File: config.mk
export PLATFORM = ihp-sg13g2
export DESIGN_NAME = shift_count_reg_cell
export DESIGN_NICKNAME = d
export VERILOG_FILES = /design/src/rtl/shift_count_reg_cell.sv
export SDC_FILE = /design/constraint.sdc
export NUM_CORES = 1
export LEC_CHECK = 0
export BUFFER_PORTS_ARGS = -buffer_cell sg13g2_buf_4
export CAP_MARGIN = 20
export CORE_AREA = 18 18 81 84
export DETAILED_ROUTE_END_ITERATION = 10
export DIE_AREA = 0 0 99 102
export HOLD_SLACK_MARGIN = 0.1
export PLACE_DENSITY = 0.75
export SYNTH_ARGS = -nofsm -noshare
export SYNTH_HDL_FRONTEND = slang
export SYNTH_SLANG_ARGS = --single-unit
export TNS_END_PERCENT = 50
File: constraint.sdc
create_clock -name clk -period 0.9 [get_ports clk]
set_input_delay 0.045 -clock clk [delete_from_list [all_inputs] [get_ports clk]]
set_output_delay 0.045 -clock clk [all_outputs]
set_load 0.01 [all_outputs]
File: src/rtl/shift_count_reg_cell.sv
// WIDTH-bit storage/sequencing cell: hold, parallel load, shift, rotate and up/down count,
// with synchronous reset/set and chainable serial and terminal-count outputs.
module shift_count_reg_cell #(
  parameter int WIDTH = 8,
  parameter logic [WIDTH-1:0] RESET_VAL = '0,
  parameter logic [WIDTH-1:0] SET_VAL = '1
) (
  input  logic             clk,
  input  logic             r,
  input  logic             s,
  input  logic             en,
  input  logic [2:0]       mode,
  input  logic [WIDTH-1:0] d,
  input  logic             sin,
  output logic [WIDTH-1:0] q,
  output logic [WIDTH-1:0] notq,
  output logic             sout_l,
  output logic             sout_r,
  output logic             tc
);

  localparam logic [2:0] MODE_HOLD = 3'b000;
  localparam logic [2:0] MODE_LOAD = 3'b001;
  localparam logic [2:0] MODE_SHL  = 3'b010;
  localparam logic [2:0] MODE_SHR  = 3'b011;
  localparam logic [2:0] MODE_ROL  = 3'b100;
  localparam logic [2:0] MODE_ROR  = 3'b101;
  localparam logic [2:0] MODE_UP   = 3'b110;
  localparam logic [2:0] MODE_DOWN = 3'b111;

  logic [WIDTH-1:0] q_next;

  // Mode datapath only; reset, set and enable priority are applied in the register.
  always_comb begin
    q_next = q;
    unique case (mode)
      MODE_HOLD: q_next = q;
      MODE_LOAD: q_next = d;
      MODE_SHL:  q_next = {q[WIDTH-2:0], sin};
      MODE_SHR:  q_next = {sin, q[WIDTH-1:1]};
      MODE_ROL:  q_next = {q[WIDTH-2:0], q[WIDTH-1]};
      MODE_ROR:  q_next = {q[0], q[WIDTH-1:1]};
      MODE_UP:   q_next = q + WIDTH'(1);
      MODE_DOWN: q_next = q - WIDTH'(1);
      default:   q_next = q;
    endcase
  end

  always_ff @(posedge clk) begin
    if (r)
      q <= RESET_VAL;
    else if (s)
      q <= SET_VAL;
    else if (en)
      q <= q_next;
  end

  assign notq   = ~q;
  assign sout_l = q[WIDTH-1];
  assign sout_r = q[0];

  // Flags the cycle whose next edge wraps the counter; drives the next stage's en when chained.
  assign tc = en & (((mode == MODE_UP) & (q == '1)) | ((mode == MODE_DOWN) & (q == '0)));

endmodule
==> results of run 1 <==
==> where the power goes <==
group	switching, uW	internal (uW)
logic	287	332
clock network	81.4	66.1
registers	37.2	530
==> layout make-up <==
class | instances | area share (%)
clock buffers | 3 | 0.9387
inverters | 10 | 1.877
multi-input cells | 116 | 43.99
flip-flops and latches | 8 | 13.89
tie cells | 8 | 2.003
repair buffers | 98 | 37.30
==> cells by family (layout without fill, tap and decap cells) <==
logic type,count (synthesis),after routing
AOI/OAI and AO/OA,36,36
xor gates and xnor gates,2,2
buffers and inverters,21,111
DFF,8,8
muxes,8,8
other,1,8
and+or+nand+nor,70,70
==> layout by cell type, fill, tap and decap left out, drive strengths merged, types with 2 or more instances in the layout <==
cell / instances
buf: 100
o21ai: 14
nand3: 12
nor2: 12
inv: 10
a21oi: 9
nand2: 9
tiehi: 8
mux2: 8
dfrbpq: 8
nand3b: 6
a221oi: 6
nand2b: 6
nor4: 6
nor3: 5
a21o: 4
nor2b: 4
and2: 3
a22oi: 3
or2: 2
and3: 2
==> worst max-delay path by stage <==
stage	to	slack (ns)	from
global placement	q[2]$_SDFFE_PP0P_	-0.07	mode[2]
floorplan	q[5]$_SDFFE_PP0P_	-0.05	q[1]$_SDFFE_PP0P_
finish	tc	-0.19	q[1]$_SDFFE_PP0P_
CTS	tc	-0.15	q[2]$_SDFFE_PP0P_
global route	tc	-0.25	q[2]$_SDFFE_PP0P_
detailed placement	q[1]$_SDFFE_PP0P_	-0.12	q[0]$_SDFFE_PP0P_
==> critical path, stage by stage (launching register included) <==
cell and delay (ns):
dfrbpq_2 0.22, nand3_1 0.14, nor3_2 0.14, buf_2 0.11, nand3_1 0.09, a21oi_1 0.09
buf_4 0.11
==> through the flow <==
stage	hold WS (ns)	worst slack, ns	util, %
CTS	0.2093	-0.1455	71.22
global route	0.2195	-0.2491	72.31
finish	0.2061	-0.1922	72.31
global placement	0.2062	-0.07258	66.92
floorplan	0.1008	-0.04872	-
detailed placement	0.2119	-0.1176	66.92
==> metal layers <==
| metal | routed length, um | vias up |
|---|---|---|
| Metal1 | - | 720 |
| Metal2 | 2876 | 636 |
| Metal4 | 578 | 0 |
| Metal3 | 2178 | 112 |
| Metal5 | 0 | - |
==> timing repair <==
action	in CTS	in global routing
hold buffers	1	0
pin swaps	16	11
endpoints found under the setup margin	8	9
gates resized for setup	10	6
setup buffers	9	3
hold endpoints to repair	2	0
==> flow_summary.json, run 1 <==
{
  "largest_reg_flops": 8,
  "grtUsagemetal3_pct": 11.26,
  "diodes": 0,
  "finalNetCount": 261,
  "clk_pin_slew_ns": 0.05,
  "grt_max_degree": 9,
  "ys_types": 32,
  "violations": "setup timing",
  "hpwl_um": 4649,
  "grt_use_metal2_pct": 21.34,
  "final-seq-area_um2": 402.8,
  "rsz0062_at_grt": "yes",
  "cts.sinks": 8,
  "rr_startpoint": "q[1]$_SDFFE_PP0P_",
  "syn_avg_cell_area_um2": 12.40,
  "rrSetupSlack_ns": -0.14,
  "dieArea_um2": 10100,
  "cts_buffer_depth": 2,
  "synth_comb_area_leader": "simple AND/OR/NAND/NOR gates",
  "critPathArrivalTime_ns": 1.05,
  "holdPathEnd": "q[6]$_SDFFE_PP0P_",
  "timing.final.ws_setup_ns": -0.1922,
  "p_total_uw": 1334,
  "firstDrtPassIters": 4,
  "die_w_um": 99,
  "via_per_inst": 6.041,
  "use_metal4_pct": 0.1410,
  "grt.busiest_layer": "Metal2",
  "hp-class": "in2reg",
  "routedWlPerCell_um": 23.18,
  "ys_seq_area_share_pct": 21.64,
  "cts_buffers": 3,
  "tritoncts": "done",
  "synth_top_area_share_pct": 21.64,
  "post-route-period-util_pct": 121.4,
  "io_pins": 35,
  "finClkSkew_ns": 0.005812,
  "core_um2": 4010,
  "clock_latency_ns": 0.16,
  "setup_tns_ns": -0.9350,
  "hold_path_depth": 4,
  "setup_viol": 8,
  "synth_flop_cell": "dfrbpq_1",
  "peakVddDrop_mv": 4.691,
  "finalMaxSlewViolations": 0,
  "power.density_nw_per_um2": 460.1,
  "drt_iter0_drc": 142,
  "drive_gt1_share_pct": 31.69,
  "die_h_um": 102,
  "ys_ff_latch": 8,
  "synth_largest_area_cell": "dfrbpq_1",
  "relSlewSlack_pct": 91.31,
  "tightestPinTransition_ns": 0.2178,
  "grt_usage_pct": 7.927,
  "end_kind": "primary output",
  "drv_cap": 0,
  "path_max_fanout": 4,
  "final_area_um2": 2899,
  "multi_input_area_um2": 1276,
  "ant_nets": 0,
  "clock.fmax_mhz": 915.6,
  "cts-root-buf": "buf_2",
  "synthCells": 146,
  "rr_worst_depth": 6,
  "status": "complete, but fails checks",
  "tapCellCount": 0,
  "fillerInstances": 200,
  "drv_fanout": 0,
  "overflow": 0,
  "rows": 17,
  "yosysWarnings": 1,
  "stdcell_count": 243,
  "synth_compound_area_share_pct": 20.94,
  "yosysMostFrequentCell": "o21ai_1",
  "synthTopCellsByCount": "14 x o21ai_1, 12 x nand3_1, 12 x nor2_1",
  "placed_cells": 229,
  "synth.area.top_cells": "dfrbpq_1 22%, mux2_1 8.0%, o21ai_1 7.0%, nand3_1 6.0%, a221oi_1 4.8%",
  "syn_area_um2": 1811,
  "hold_viol_final": 0,
  "synth_simple_gate_area_share_pct": 36.27,
  "ctsHtreeMaxLevel": 1,
  "path_class": "reg2out",
  "cp.required_ns": 0.85,
  "p_leak_uw": 0.09253,
  "initial_core_util_pct": 45.16,
  "grt_pass1_vias": 1379,
  "area_growth_pct": 60.12,
  "placed_cell_area_um2": 2684,
  "vias": 1468,
  "synth_xor_area_share_pct": 1.603,
  "start_kind": "register",
  "drc": 0,
  "top_register": "q",
  "wl_um": 5633,
  "min_period_ns": 1.092,
  "r2r-end": "q[5]$_SDFFE_PP0P_",
  "gp_congestion": 0.5158,
  "grt_pass1_wl_um": 8877,
  "antenna_found_initial": 0,
  "worstHoldStart": "d[6]",
  "numPortBuffers": 34,
  "reg_top3": "q x8",
  "synthMuxAreaShare_pct": 8.017
}
(Power assumes the default switching activity.)
==> run 2: changes to the inputs <==
SETUP_SLACK_MARGIN = 0.15   (was default)
==> flow_summary.json, run 2 (same netlist as run 1, synthesis figures left out) <==
{
  "status": "complete, but fails checks",
  "violations": "setup timing",
  "finClkSkew_ns": 0.006253,
  "relSlewSlack_pct": 92.67,
  "combPwrFrac_pct": 49.0,
  "timing.final.ws_setup_ns": -0.2209,
  "critPathArrivalTime_ns": 1.14,
  "final_area_um2": 3068,
  "path_delay_family": "compound AO/OA/AOI/OAI gates",
  "tapCellCount": 0,
  "drv_cap": 0,
  "p_total_uw": 1391,
  "tightestPinTransition_ns": 0.1837,
  "grt_use_metal2_pct": 21.53,
  "cp.required_ns": 0.92,
  "hold_path_depth": 3,
  "fillerInstances": 196,
  "drc": 0,
  "layout_commonest_cell": "buf_1",
  "final_cell_mix": "47 x buf_1, 34 x buf_4, 19 x buf_2",
  "crit_slowest_cell": "dfrbpq_2",
  "peakVddDrop_mv": 3.557,
  "overflow": 0,
  "crit_top_cell": "buf_1",
  "firstDrtPassIters": 4,
  "io_pins": 35,
  "min_period_ns": 1.121,
  "drive_gt1_share_pct": 32.41,
  "grt_usage_pct": 8.271,
  "clock_latency_ns": 0.16,
  "drt_iter0_drc": 132,
  "setup_viol": 8,
  "dieArea_um2": 10100,
  "die_w_um": 99,
  "crit_cells": 8,
  "grt_pass1_vias": 1440,
  "seq_power_share_pct": 40.3,
  "finalMaxSlewViolations": 0,
  "rr_worst_depth": 8,
  "clk_pin_slew_ns": 0.06,
  "placed_cell_area_um2": 2685,
  "cts-root-buf": "buf_2",
  "final-seq-area_um2": 404.6,
  "rrSetupSlack_ns": -0.22,
  "ctsHtreeMaxLevel": 1,
  "via_per_inst": 6.016,
  "initial_core_util_pct": 45.16,
  "switching_share_pct": 29.87,
  "wl_um": 5938,
  "hold_viol_final": 0,
  "p_clk_share_pct": 10.7,
  "start_kind": "register",
  "post-route-period-util_pct": 124.5,
  "rsz0062_at_grt": "yes",
  "dp_worst_setup_slack_ns": -0.1343,
  "worst-path-buf-inv": 4,
  "crit_chain": "buf_1 -> buf_8 -> inv_1 -> and3_2 -> a22oi_1 -> buf_1 -> o21ai_1 -> a221oi_1",
  "clock.fmax_mhz": 892.1,
  "rr_startpoint": "q[2]$_SDFFE_PP0P_",
  "internal_power_uw": 975.4,
  "holdWs_ns": 0.1218,
  "antenna_found_initial": 0,
  "grt_pass1_wl_um": 9331,
  "placed_cells": 233,
  "stdcell_count": 253,
  "routedWlPerCell_um": 23.47,
  "power.density_nw_per_um2": 453.4,
  "slowest_delay_ns": 0.21,
  "gp_congestion": 0.4987,
  "holdPathEnd": "q[1]$_SDFFE_PP0P_",
  "grtUsagemetal3_pct": 11.97,
  "cts_buffers": 3,
  "reg_top3": "q x8",
  "diodes": 0,
  "drv_fanout": 0,
  "vias": 1522,
  "path_max_fanout": 3,
  "grt_max_degree": 9,
  "power.switching_uw": 415.5,
  "ant_nets": 0,
  "core_um2": 4010,
  "finalNetCount": 271,
  "cts_buffer_depth": 2,
  "multi_input_area_um2": 1265,
  "cts.sinks": 8,
  "p_leak_uw": 0.08439,
  "largest_reg_flops": 8,
  "numPortBuffers": 34,
  "r2r-end": "q[5]$_SDFFE_PP0P_",
  "tritoncts": "done",
  "hp-class": "in2reg",
  "area_growth_pct": 69.44,
  "grt.busiest_layer": "Metal2",
  "path_class": "reg2reg",
  "die_h_um": 102,
  "end_kind": "register",
  "use_metal4_pct": 0.6112,
  "rows": 17,
  "top_register": "q",
  "hpwl_um": 4485,
  "worstHoldStart": "r"
}
==> run 2: cell types whose count changed in the layout (fill, tap and decap cells not counted), sizes merged <==
cell  previous run  this run
buf            100       110
==> run 2: metal layers <==
| metal | vias up | routed length [um] | share of wire, % |
|---|---|---|---|
| Metal3 | 107 | 2410 | 41 |
| Metal4 | 0 | 542 | 9.1 |
| Metal2 | 672 | 2986 | 50 |
| Metal5 | - | 0 | 0 |
| Metal1 | 743 | - | - |
==> run 2: worst reg2reg max path, stage by stage, from the launching register on <==
cell and delay [ns]:
dfrbpq_2 0.21, buf_1 0.09, buf_8 0.08, inv_1 0.04, and3_2 0.10, a22oi_1 0.13, buf_1 0.11, o21ai_1 0.06
a221oi_1 0.16
==> run 2: power by group through the flow <==
stage / Clock (uW) / Combinational [uW] / Sequential (uW)
finish: 149 / 682 / 560
global placement: 0 / 538 / 566
floorplan: 0 / 286 / 571
detailed placement: 0 / 549 / 568
global route: 170 / 733 / 564
CTS: 157 / 603 / 558
==> run 2: timing repair <==
action                                  4_1_cts  5_1_grt
endpoints found under the hold margin         2        0
setup buffers                                 9        7
endpoints found under the setup margin       10       19
pin swaps                                    13       15
gates resized for setup                      12       21
hold buffers                                  1        0
==> run 2: how the worst max path moves through the flow <==
stage / endpoint / start / slack [ns]
after global routing: tc / q[3]$_SDFFE_PP0P_ / -0.31
after detailed placement: q[1]$_SDFFE_PP0P_ / mode[1] / -0.13
after global placement: q[0]$_SDFFE_PP0P_ / mode[1] / -0.09
final: q[5]$_SDFFE_PP0P_ / q[2]$_SDFFE_PP0P_ / -0.22
after CTS: tc / q[2]$_SDFFE_PP0P_ / -0.17
after floorplan: q[5]$_SDFFE_PP0P_ / q[1]$_SDFFE_PP0P_ / -0.05
==> run 2: cell type report <==
cell class | instances | area share [%]
repair buffers | 108 | 40.86
flip-flops and latches | 8 | 13.19
multi-input cells | 116 | 41.22
inverters | 10 | 1.952
clock buffers | 3 | 0.8870
tie cells | 8 | 1.892
==> run 2: through the flow <==
stage                      TNS, ns  utilization (%)
after global placement     -0.6617            66.97
final                       -1.250            76.52
after global routing        -1.833            76.52
after CTS                  -0.9395            71.49
after detailed placement    -1.010            66.97
after floorplan           -0.05778                -
==> run 3: changes to the inputs <==
CELL_PAD_IN_SITES_DETAIL_PLACEMENT = 1   (was default)
CELL_PAD_IN_SITES_GLOBAL_PLACEMENT = 2   (was default)
CORE_AREA = default   (was 18 18 81 84)
CORE_UTILIZATION = 28   (was default)
DIE_AREA = default   (was 0 0 99 102)
PLACE_DENSITY = default   (was 0.75)
PLACE_DENSITY_LB_ADDON = 0.1   (was default)
==> flow_summary.json, run 3 (same netlist as run 1, synthesis figures left out) <==
{
  "firstDrtPassIters": 4,
  "r2r-end": "q[5]$_SDFFE_PP0P_",
  "grt_usage_pct": 6.576,
  "grt_max_degree": 9,
  "final_cell_mix": "48 x buf_1, 40 x buf_4, 14 x o21ai_1, 14 x buf_2, 12 x nand3_1",
  "path_max_fanout": 8,
  "antenna_found_initial": 0,
  "die_h_um": 115.4,
  "final_area_um2": 3063,
  "core_um2": 6024,
  "via_per_inst": 5.763,
  "drive_gt1_share_pct": 34.39,
  "timing.final.ws_setup_ns": -0.2113,
  "initial_core_util_pct": 30.06,
  "rsz0062_at_grt": "yes",
  "hold_viol_final": 0,
  "status": "complete, but fails checks",
  "cts-root-buf": "buf_4",
  "tapCellCount": 0,
  "routedWlPerCell_um": 25.14,
  "rr_worst_depth": 6,
  "vias": 1458,
  "ant_nets": 0,
  "finalMaxSlewViolations": 0,
  "top_register": "q",
  "drv_fanout": 0,
  "gp_congestion": 0.4838,
  "drt_iter0_drc": 74,
  "cts.sinks": 8,
  "peakVddDrop_mv": 1.882,
  "hp-class": "in2reg",
  "placed_cell_area_um2": 2714,
  "start_kind": "register",
  "p_total_uw": 1458,
  "diodes": 0,
  "violations": "setup timing",
  "cts_buffer_depth": 2,
  "reg_top3": "q x8",
  "post-route-period-util_pct": 123.5,
  "relSlewSlack_pct": 91.79,
  "area_growth_pct": 69.14,
  "power.density_nw_per_um2": 475.9,
  "hold_path_depth": 3,
  "fin_util_pct": 50.84,
  "finClkSkew_ns": 0.004697,
  "drv_cap": 0,
  "grt_pass1_wl_um": 9993,
  "path_class": "reg2out",
  "rrSetupSlack_ns": -0.20,
  "holdWs_ns": 0.1049,
  "min_period_ns": 1.111,
  "tritoncts": "done",
  "numPortBuffers": 34,
  "setup_viol": 8,
  "io_pins": 35,
  "cts_buffers": 3,
  "hpwl_um": 5113,
  "p_leak_uw": 0.1837,
  "clk_pin_slew_ns": 0.04,
  "overflow": 0,
  "holdPathEnd": "q[1]$_SDFFE_PP0P_",
  "die_w_um": 115.4,
  "worstHoldStart": "r",
  "drc": 0,
  "ctsHtreeMaxLevel": 1,
  "layout_commonest_cell": "buf_1",
  "rows": 20,
  "wl_um": 6361,
  "critPathArrivalTime_ns": 1.07,
  "cp.required_ns": 0.85,
  "dieArea_um2": 13320,
  "clock.fmax_mhz": 899.9,
  "end_kind": "primary output",
  "grt_pass1_vias": 1557,
  "tightestPinTransition_ns": 0.2059,
  "largest_reg_flops": 8,
  "finalNetCount": 271,
  "clock_latency_ns": 0.17,
  "dp_worst_setup_slack_ns": -0.1780,
  "rr_startpoint": "q[2]$_SDFFE_PP0P_"
}
run 3: how the worst max path moves through the flow:
stage | from | endpoint | slack, ns | depth (start not counted)
6_report | q[3]$_SDFFE_PP0P_ | tc | -0.21 | 6
5_1_grt | q[2]$_SDFFE_PP0P_ | tc | -0.29 | 6
4_1_cts | q[2]$_SDFFE_PP0P_ | tc | -0.22 | 6
3_5_place_dp | mode[2] | q[1]$_SDFFE_PP0P_ | -0.18 | 8
3_3_place_gp | mode[2] | q[2]$_SDFFE_PP0P_ | -0.17 | 8
2_1_floorplan | q[1]$_SDFFE_PP0P_ | q[5]$_SDFFE_PP0P_ | -0.05 | 6
run 3: what timing repair did:
action,in CTS,in global routing
setup buffers,8,6
endpoints found under the hold margin,2,0
resized for setup,20,10
hold buffers,1,0
pin swaps,11,12
setup endpoints to repair,12,15
run 3: layer usage:
| metal | up-vias | global-route usage, % | wire, um |
|---|---|---|---|
| Metal5 | - | 0 | 0 |
| Metal4 | 0 | 0.5952 | 179 |
| Metal3 | 36 | 9.982 | 2683 |
| Metal2 | 681 | 16.67 | 3498 |
| Metal1 | 741 | - | - |
run 3: power by group:
| group | internal, uW | switching (uW) |
|---|---|---|
| logic | 376 | 298 |
| registers | 535 | 39.7 |
| clock network | 122 | 86.5 |
| total | 1030 | 424 |
run 3: stage by stage:
stage	setup TNS [ns]	std cells
CTS	-1.023	247
finish	-1.269	253
floorplan	-0.05778	153
global placement	-1.176	235
global route	-1.858	253
detailed placement	-1.368	235
run 3: worst max-delay path, cell delays in order, from the launching register on:
cell and delay [ns]:
dfrbpq_2 0.23, buf_1 0.09, nor4_2 0.16, buf_1 0.10, nand4_1 0.10, a21oi_1 0.10
buf_4 0.11
run 3: cell type report:
class / count / area [um^2]
clock buffers: 3 / 43.55
fillers: 449 / 2961
flip-flops and latches: 8 / 406.4
inverters: 10 / 59.88
tie cells: 8 / 58.06
repair buffers: 108 / 1217
multi-input cells: 116 / 1277
